**config.mk**
```make
export PLATFORM = asap7
export DESIGN_NAME = ps2_movement_decoder_flat
export DESIGN_NICKNAME = d
export VERILOG_FILES = /design/src/rtl/ps2_movement_decoder_if.sv /design/src/rtl/ps2_movement_decoder.sv /design/src/flat_wrapper.sv
export SDC_FILE = /design/constraint.sdc
export NUM_CORES = 1
export LEC_CHECK = 0
export ABC_AREA = 1
export BUFFER_PORTS_ARGS = -buffer_cell BUFx4_ASAP7_75t_R
export CAP_MARGIN = 5
export CORE_UTILIZATION = 45
export CORNER = TC
export CTS_CLUSTER_DIAMETER = 25
export DETAILED_ROUTE_END_ITERATION = 10
export GPL_ROUTABILITY_DRIVEN = 0
export RECOVER_POWER = 100
export SLEW_MARGIN = 20
export SYNTH_ARGS = -nofsm -noshare
export SYNTH_HDL_FRONTEND = slang
export SYNTH_SLANG_ARGS = --single-unit
```
**constraint.sdc**
```tcl
# times in ps, capacitances in fF
create_clock -name clk_in -period 610 [get_ports clk_in]
set_clock_uncertainty 10 [all_clocks]
set_input_delay 61 -clock clk_in [delete_from_list [all_inputs] [get_ports clk_in]]
set_output_delay 61 -clock clk_in [all_outputs]
set_load 5 [all_outputs]
```
**src/rtl/ps2_movement_decoder_if.sv**
```systemverilog
// PS/2 pin and decoder-result bundle for ps2_movement_decoder.
// The master side drives the PS/2 lines; the slave side is the decoder.
interface ps2_movement_decoder_if;
    logic       ps2_clk_in;
    logic       ps2_data_in;
    logic [3:0] mvmt_out;
    logic [7:0] scancode_out;
    logic       scancode_valid_out;
    logic       frame_err_out;

    modport master (
        output ps2_clk_in,
        output ps2_data_in,
        input  mvmt_out,
        input  scancode_out,
        input  scancode_valid_out,
        input  frame_err_out
    );

    modport slave (
        input  ps2_clk_in,
        input  ps2_data_in,
        output mvmt_out,
        output scancode_out,
        output scancode_valid_out,
        output frame_err_out
    );
endinterface

```
**src/rtl/ps2_movement_decoder.sv**
```systemverilog
// PS/2 keyboard receiver that turns make/break scancodes into a held
// movement vector {forward, backward, left, right} in the pixel clock domain.
module ps2_movement_decoder #(
    parameter int unsigned FILTER_LEN     = 4,
    parameter int unsigned TIMEOUT_CYCLES = 25000
) (
    input  logic                 clk_in,
    input  logic                 rst_in,
    ps2_movement_decoder_if.slave bus
);
    localparam int unsigned TO_W = $clog2(TIMEOUT_CYCLES + 1);
    localparam logic [TO_W-1:0] TO_MAX = TO_W'(TIMEOUT_CYCLES);

    logic [1:0]            r_clk_sync;
    logic [1:0]            r_dat_sync;
    logic [FILTER_LEN-1:0] r_clk_hist;
    logic [FILTER_LEN-1:0] r_dat_hist;
    logic                  r_clk_filt;
    logic                  r_dat_filt;
    logic                  r_clk_prev;

    logic [3:0]            r_bit_cnt;
    logic [9:0]            r_frame;
    logic [TO_W-1:0]       r_to_cnt;

    logic                  r_ext;
    logic                  r_brk;
    logic [7:0]            r_held;
    logic [7:0]            r_scancode;
    logic                  r_valid;
    logic                  r_err;

    logic                  w_fall;
    logic                  w_timeout;
    logic                  w_done;
    logic                  w_ok;
    logic [7:0]            w_byte;
    logic                  w_hit;
    logic [2:0]            w_idx;
    logic                  w_ext_n;
    logic                  w_brk_n;
    logic [7:0]            w_held_n;

    // Synchronizer and glitch filter; everything presets to the idle-high level.
    always_ff @(posedge clk_in) begin
        if (rst_in) begin
            r_clk_sync <= '1;
            r_dat_sync <= '1;
            r_clk_hist <= '1;
            r_dat_hist <= '1;
            r_clk_filt <= 1'b1;
            r_dat_filt <= 1'b1;
            r_clk_prev <= 1'b1;
        end else begin
            r_clk_sync <= {r_clk_sync[0], bus.ps2_clk_in};
            r_dat_sync <= {r_dat_sync[0], bus.ps2_data_in};
            r_clk_hist <= {r_clk_hist[FILTER_LEN-2:0], r_clk_sync[1]};
            r_dat_hist <= {r_dat_hist[FILTER_LEN-2:0], r_dat_sync[1]};
            if (&r_clk_hist)
                r_clk_filt <= 1'b1;
            else if (~|r_clk_hist)
                r_clk_filt <= 1'b0;
            if (&r_dat_hist)
                r_dat_filt <= 1'b1;
            else if (~|r_dat_hist)
                r_dat_filt <= 1'b0;
            r_clk_prev <= r_clk_filt;
        end
    end

    assign w_fall    = r_clk_prev & ~r_clk_filt;
    assign w_timeout = (r_to_cnt == TO_MAX);
    assign w_done    = w_fall && !w_timeout && (r_bit_cnt == 4'd10);
    assign w_byte    = r_frame[8:1];
    assign w_ok      = ~r_frame[0] & r_dat_filt & (^r_frame[9:1]);

    // Held bits [3:0] are W,S,A,D and [7:4] are up,down,left,right arrows.
    always_comb begin
        w_hit    = 1'b1;
        w_idx    = 3'd0;
        w_ext_n  = r_ext;
        w_brk_n  = r_brk;
        w_held_n = r_held;
        case ({r_ext, w_byte})
            9'h01D:  w_idx = 3'd3;
            9'h01B:  w_idx = 3'd2;
            9'h01C:  w_idx = 3'd1;
            9'h023:  w_idx = 3'd0;
            9'h175:  w_idx = 3'd7;
            9'h172:  w_idx = 3'd6;
            9'h16B:  w_idx = 3'd5;
            9'h174:  w_idx = 3'd4;
            default: w_hit = 1'b0;
        endcase
        if (w_byte == 8'hE0) begin
            w_ext_n = 1'b1;
        end else if (w_byte == 8'hF0) begin
            w_brk_n = 1'b1;
        end else if (w_byte == 8'h00 || w_byte == 8'hFF) begin
            w_held_n = '0;
            w_ext_n  = 1'b0;
            w_brk_n  = 1'b0;
        end else begin
            if (w_hit)
                w_held_n[w_idx] = ~r_brk;
            w_ext_n = 1'b0;
            w_brk_n = 1'b0;
        end
    end

    // A timeout outranks a coincident edge, which then starts a fresh frame.
    always_ff @(posedge clk_in) begin
        if (rst_in) begin
            r_bit_cnt  <= '0;
            r_frame    <= '0;
            r_to_cnt   <= '0;
            r_ext      <= 1'b0;
            r_brk      <= 1'b0;
            r_held     <= '0;
            r_scancode <= '0;
            r_valid    <= 1'b0;
            r_err      <= 1'b0;
        end else begin
            r_valid <= 1'b0;
            r_err   <= 1'b0;
            if (w_timeout) begin
                r_err    <= 1'b1;
                r_ext    <= 1'b0;
                r_brk    <= 1'b0;
                r_to_cnt <= '0;
                if (w_fall) begin
                    r_frame[0] <= r_dat_filt;
                    r_bit_cnt  <= 4'd1;
                end else begin
                    r_bit_cnt  <= '0;
                end
            end else if (w_fall) begin
                r_to_cnt <= '0;
                if (r_bit_cnt == 4'd10) begin
                    r_bit_cnt <= '0;
                end else begin
                    r_frame[r_bit_cnt] <= r_dat_filt;
                    r_bit_cnt          <= r_bit_cnt + 4'd1;
                end
            end else if (r_bit_cnt != 4'd0) begin
                r_to_cnt <= r_to_cnt + TO_W'(1);
            end else begin
                r_to_cnt <= '0;
            end

            if (w_done) begin
                if (w_ok) begin
                    r_scancode <= w_byte;
                    r_valid    <= 1'b1;
                    r_held     <= w_held_n;
                    r_ext      <= w_ext_n;
                    r_brk      <= w_brk_n;
                end else begin
                    r_err <= 1'b1;
                    r_ext <= 1'b0;
                    r_brk <= 1'b0;
                end
            end
        end
    end

    assign bus.mvmt_out           = r_held[7:4] | r_held[3:0];
    assign bus.scancode_out       = r_scancode;
    assign bus.scancode_valid_out = r_valid;
    assign bus.frame_err_out      = r_err;
endmodule

```
**src/flat_wrapper.sv**
```systemverilog
// flat-port wrapper written by rule: the top's interface ports become plain ports
module ps2_movement_decoder_flat 
#(
    parameter int unsigned FILTER_LEN     = 4,
    parameter int unsigned TIMEOUT_CYCLES = 25000
)
  (clk_in, rst_in, bus_ps2_clk_in, bus_ps2_data_in, bus_mvmt_out, bus_scancode_out, bus_scancode_valid_out, bus_frame_err_out);
  ps2_movement_decoder_if bus_i ();
  input  logic clk_in;
  input  logic rst_in;
  input wire logic [$bits(bus_i.ps2_clk_in)-1:0] bus_ps2_clk_in;
  input wire logic [$bits(bus_i.ps2_data_in)-1:0] bus_ps2_data_in;
  output wire logic [$bits(bus_i.mvmt_out)-1:0] bus_mvmt_out;
  output wire logic [$bits(bus_i.scancode_out)-1:0] bus_scancode_out;
  output wire logic [$bits(bus_i.scancode_valid_out)-1:0] bus_scancode_valid_out;
  output wire logic [$bits(bus_i.frame_err_out)-1:0] bus_frame_err_out;
  assign bus_i.ps2_clk_in = bus_ps2_clk_in;
  assign bus_i.ps2_data_in = bus_ps2_data_in;
  assign bus_mvmt_out = bus_i.mvmt_out;
  assign bus_scancode_out = bus_i.scancode_out;
  assign bus_scancode_valid_out = bus_i.scancode_valid_out;
  assign bus_frame_err_out = bus_i.frame_err_out;
  ps2_movement_decoder #(.FILTER_LEN(FILTER_LEN), .TIMEOUT_CYCLES(TIMEOUT_CYCLES)) u_core (.clk_in(clk_in), .rst_in(rst_in), .bus(bus_i));
endmodule
```
== After elaboration in Yosys (flattened, before gate mapping) ==
Index checks and enable logic that the tools add are counted.
Widths: inputs -> output; s select.

* Add/sub/neg operators: 2
* Eq/ne operators: 16
* Muxes and demuxes: 31
* Bitwise operators: 13
* Reductions and logical operators: 27
* $lt $le $gt $ge: 4

{| class="wikitable"
|+ Operators by type and width
! kind !! number
|-
| $eq 9x9->1 const B || 4
|-
| $eq 9x5->1 const B || 3
|-
| $eq 8x8->1 const B || 3
|-
| $mux 1 || 21
|-
| $pmux 3 s7 || 1
|-
| $mux 8 || 2
|-
| $add 15x1->15 const B || 1
|-
| $eq 15x15->1 const B || 1
|-
| $mux 4 || 3
|-
| $reduce_or 4->1 || 3
|-
| $bwmux 10 || 1
|-
| $eq 9x6->1 const B || 1
|-
| $not 1->1 || 9
|-
| $reduce_xor 9->1 || 1
|-
| $bwmux 8 || 1
|-
| $logic_not 8->1 || 1
|-
| $reduce_and 2->1 || 4
|-
| $reduce_and 4->1 || 2
|-
| $reduce_or 8->1 || 1
|-
| $reduce_bool 2->1 || 3
|-
| $reduce_or 2->1 || 3
|-
| $lt 4x5->1 const B || 1
|-
| $reduce_and 5->1 || 1
|-
| $add 4x1->4 const B || 1
|-
| 16 further kinds || 21
|}

* Word-level logic and storage cells: 110
* Register bits: 64
* Output and inout bits: 14

== Depth between registers and ports, before layout ==
* Depth in word-level cells: 9
* Depth in mapped cells: 12
* Mapped depth without buffers: 12

== Worst setup path after synthesis ==
OpenSTA, ideal clock, no wires.

* Path type: reg-to-reg
* Start: register u_core.r_bit_cnt[2]
* End: register u_core.r_scancode[2] (netlist: u_core.bus.scancode_out[2])
* Cell stages (with the launch flop): 11
* Path slack: 283.6 ps
* Data arrival time: 295.6 ps
* Buffers on the path: 0
* Library setup time: 20.9 ps
* Cell sequence: DFFHQNx1 > INVx1 > NOR2x1 > INVx1 > NOR2x1 > AND2x2 > AND2x2 > INVx1 > NOR2x2 > AO21x1 > AOI21x1

* Longest elaborated chain between the ends: 3

{| class="wikitable"
|+ RTL lines
! element !! RTL line !! source
|-
| from (decl) || ps2_movement_decoder.sv:22 || <nowiki>logic [3:0] r_bit_cnt;</nowiki>
|-
| from (signal assigned) || ps2_movement_decoder.sv:143 || <nowiki>r_bit_cnt <= r_bit_cnt + 4'd1;</nowiki>
|-
| $eq 4x4->1 || ps2_movement_decoder.sv:73 || <nowiki>assign w_done = w_fall && !w_timeout && (r_bit_cnt == 4'd10);</nowiki>
|-
| $logic_and 1x1->1 || ps2_movement_decoder.sv:73 ||
|-
| $reduce_and 2->1 (no line) || -- ||
|-
| to (signal assigned) || ps2_movement_decoder.sv:153 || <nowiki>r_scancode <= w_byte;</nowiki>
|-
| to (decl) || ps2_movement_decoder.sv:29 || <nowiki>logic [7:0] r_scancode;</nowiki>
|}

No other way between the ends.
A chain may end at the register's enable or synchronous reset.

== Final worst setup path ==
* Start: register u_core.r_frame[5]
* End: register u_core.r_held[4]

* Longest elaborated chain between the ends: 9

{| class="wikitable"
|+ RTL lines
! element !! RTL line !! source
|-
| from (decl) || ps2_movement_decoder.sv:23 || <nowiki>logic [9:0] r_frame;</nowiki>
|-
| from (signal, indexed assignment) || ps2_movement_decoder.sv:142 || <nowiki>r_frame[r_bit_cnt] <= r_dat_filt;</nowiki>
|-
| $eq 9x9->1 / $eq 9x5->1 (equally long branches) || ps2_movement_decoder.sv:84 || <nowiki>case ({r_ext, w_byte})</nowiki>
|-
| $pmux 3 s7 || ps2_movement_decoder.sv:84 ||
|-
| $lt 3x4->1 (implied by the code) / $ge 3x1->1 (equally long branches) || ps2_movement_decoder.sv:105 || <nowiki>w_held_n[w_idx] = ~r_brk;</nowiki>
|-
| $logic_and 1x1->1 (implied by the code) || ps2_movement_decoder.sv:105 ||
|-
| $mux 1 (implied by the code) || ps2_movement_decoder.sv:105 ||
|-
| $demux 1 s3 || ps2_movement_decoder.sv:105 ||
|-
| $bwmux 8 || ps2_movement_decoder.sv:105 ||
|-
| $mux 8 || ps2_movement_decoder.sv:104 || <nowiki>if (w_hit)</nowiki>
|-
| $mux 8 || ps2_movement_decoder.sv:99 || <nowiki>end else if (w_byte == 8'h00 || w_byte == 8'hFF) begin</nowiki>
|-
| to (signal assigned) || ps2_movement_decoder.sv:155 || <nowiki>r_held <= w_held_n;</nowiki>
|-
| to (decl) || ps2_movement_decoder.sv:28 || <nowiki>logic [7:0] r_held;</nowiki>
|}

Several ways; a longest one is shown, not always the timed one. The select of a mux whose other input is x is not followed.

==> flow_metrics.env <==
export IMPL_status="finished, final reports clean"
export IMPL_rows=39
export IMPL_worst_ep_arrival_time_ps=418
export IMPL_drc=0
export IMPL_drt_pass1_iterations=3
export IMPL_io_pins=18
export IMPL_grt_max_degree=26
export IMPL_netlist_area_um2=51.2
export IMPL_die_area_um2=161
export IMPL_setup_viol=0
export IMPL_m3_length_um=378
export IMPL_worstSetupPathType="flip-flop to flip-flop"
export IMPL_period_share=0.610
export IMPL_crit_path_max_incr_delay_ps=92
export IMPL_cp_start_kind="flip-flop"
export IMPL_place_inst=501
export IMPL_tns_ps=0
export IMPL_syn2layout_area_growth_pct=9.85
export IMPL_grt_pass1_wl_um=1290
export IMPL_p_total_w=0.000263
export IMPL_vias=3006
export IMPL_rsz0062_at_grt="no"
export IMPL_cts_max_level=3
export IMPL_cts_hold_buf=0
export IMPL_ys_seq_elements=64
export IMPL_drtIter0Drc=61
export IMPL_netlist_instances=419
export IMPL_post_dp_hpwl_um=582
export IMPL_routed_via_density=5.81
export IMPL_clock_sinks=64
export IMPL_dominantRegCellSynth="DFFHQNx1"
export IMPL_cts_tree="done"
export IMPL_cts_made_buffers=9
export IMPL_synth_distinct_cells=31
export IMPL_grtUsageTotal=0.0608
export IMPL_antenna_cells=0
export IMPL_p_leak_nw=51.9
export IMPL_fillers=611
export IMPL_clock_latency_ps=62
export IMPL_hold_viol=0
export IMPL_m4_length_um=27
export IMPL_grt_pass1_vias=3021
export IMPL_ant_nets=0
export IMPL_drt_m2_wl_um=308
export IMPL_ys_warn_count=1
export IMPL_fin_crit_ps=372
export IMPL_avgRoutedWirePerCell_um=1.42
export IMPL_wl_um=732
export IMPL_finalNetCount=438
export IMPL_coreArea_um2=112
export IMPL_post_cts_resize_count=0
export IMPL_path_cells="XOR2x1 > NOR2x1 > OAI21x1 > AOI21x1 > OAI21x1 > NOR3x1 > NAND3x1 > AOI21x1"
export IMPL_initial_utilization=0.457
export IMPL_cts_clk_slew_worst_paths_ps=23
export IMPL_syn_avg_cell_area_um2=0.122
export IMPL_yosysSeqAreaShare=0.364
export IMPL_grt_remaining_overflow=0
export IMPL_vdd_drop_max_mv=1.88
export IMPL_clock_path_buffers=2
export IMPL_hold_class="input port to flip-flop"
export IMPL_fmax_mhz=2690
export IMPL_worst_path_max_fanout=9
export IMPL_layoutNonFillerInstCount=517
export IMPL_tightestPinTransition_ps=132
export IMPL_async_reset_ff_frac=0
export IMPL_dieWidth_um=12.7
export IMPL_crit_required_ps=656
export IMPL_die_h_um=12.7
export IMPL_root_buffer="BUFx4"
export IMPL_syn_nets=423
export IMPL_slowest_stage="DFFHQNx1"
export IMPL_io_buffers=17
export IMPL_max_slew_margin=0.588
export IMPL_postCtsSetupBuffers=0
export IMPL_powerDensity_nw_per_um2=4670
export IMPL_drv_slew=0
export IMPL_drv_cap=0
export IMPL_drive_gt1_frac=0.173
export IMPL_crit_path_end_kind="flip-flop"
## per-layer routing
layer	vias up	track usage	part of all wire
M7	-	0	0
M6	0	0	0
M5	0	0.0228	0.023
M4	21	0.0162	0.037
M3	57	0.127	0.52
M2	1579	0.130	0.42
M1	1349	-	-
## final cells by class
class	instances	area, um2	share of cell area
Inverter	73	3.24	0.0575
Multi-Input combinational cell	268	27.6	0.491
Clock buffer	13	2.43	0.0433
Sequential cell	64	18.7	0.332
Timing Repair Buffer	18	1.78	0.0316
Tap cell	78	2.27	0.0404
Clock inverter	3	0.248	0.00440
## layout by cell type, fill, tap and decap left out
master	instances
OR3x1	7
AND3x1	24
BUFx4	25
BUFx2	2
AOI21x1	34
INVx2	1
OA211x2	3
BUFx24	3
OA31x2	1
NOR2x1	42
OR4x1	1
NOR3x1	6
XNOR2x2	2
OAI21x1	18
INVx1	71
XOR2x2	2
AOI22x1	1
AND2x2	16
INVx3	3
AND4x1	3
NAND2x2	2
BUFx10	1
AO21x1	16
XOR2x1	1
INVx5	1
NOR2x2	2
OA21x2	9
DFFHQNx1	64
NAND2x1	59
NAND3x1	16
OR2x2	3
## flip-flops by register name (all words and copies together), names as in the netlist, 2 cells and up
name	count
u_core.r_held	8
u_core.r_dat_sync	2
u_core.bus.scancode_out	8
u_core.r_bit_cnt	4
u_core.r_clk_sync	2
u_core.r_clk_hist	4
u_core.r_dat_hist	4
u_core.r_to_cnt	15
u_core.r_frame	10
## synth_stat cells (all sizes together) (2+ instances only)
library cell	instances	area [um2]
INV	73	3.27
DFFHQN	64	18.7
NAND2	61	5.51
NOR2	44	4.08
AOI21	34	3.97
AND3	24	2.10
OAI21	18	2.10
AND2	16	1.40
AO21	16	1.40
NAND3	16	2.57
BUF	14	1.36
OA21	9	0.919
OR3	7	0.612
NOR3	6	1.09
AND4	3	0.306
OA211	3	0.350
OR2	3	0.262
XOR2	3	0.496
XNOR2	2	0.321
## worst paths after layout
check	slack [ps]	cells after the start	to	startpoint
max	238	8	u_core.r_held[4]$_SDFFE_PP0P_	u_core.r_frame[5]$_SDFFE_PP0P_
min	16	2	u_core.r_clk_sync[0]$_SDFF_PP1_	bus_ps2_clk_in
max reg2reg	238	8	u_core.r_held[4]$_SDFFE_PP0P_	u_core.r_frame[5]$_SDFFE_PP0P_
min reg2reg	36	1	u_core.r_dat_sync[1]$_SDFF_PP1_	u_core.r_dat_sync[0]$_SDFF_PP1_
## cells by family after synthesis
| family | synth area share |
|---|---|
| and+or+nand+nor | 0.352 |
| buffers and inverters | 0.0902 |
| xor gates and xnor gates | 0.0159 |
| AOI/OAI and AO/OA | 0.178 |
| DFF | 0.364 |
## stage by stage
step                      utilization  setup slack [ps]  hold WS, ps  area [um2]
after floorplan                     -               284         35.7        51.2
after global placement          0.482               247         36.1        54.0
after detailed placement        0.482               242         36.2        54.0
after CTS                       0.506               245         13.8        56.7
after global routing            0.502               220         10.9        56.3
final                           0.502               238         16.2        56.3
## critical path, delay by kind of cell (launching register included)
kind / cells / cell delay (ps)
simple gates: 3 / 116
compound gates: 4 / 94
flops: 1 / 92
xor+xnor: 1 / 50
## power by group
group,switching [W],internal (W)
Clock,0.0000493,0.0000843
Sequential,0.000000362,0.000124
Combinational,0.00000293,0.00000178
Total,0.0000526,0.000210
Note: power is estimated with default switching activity, not from simulation.
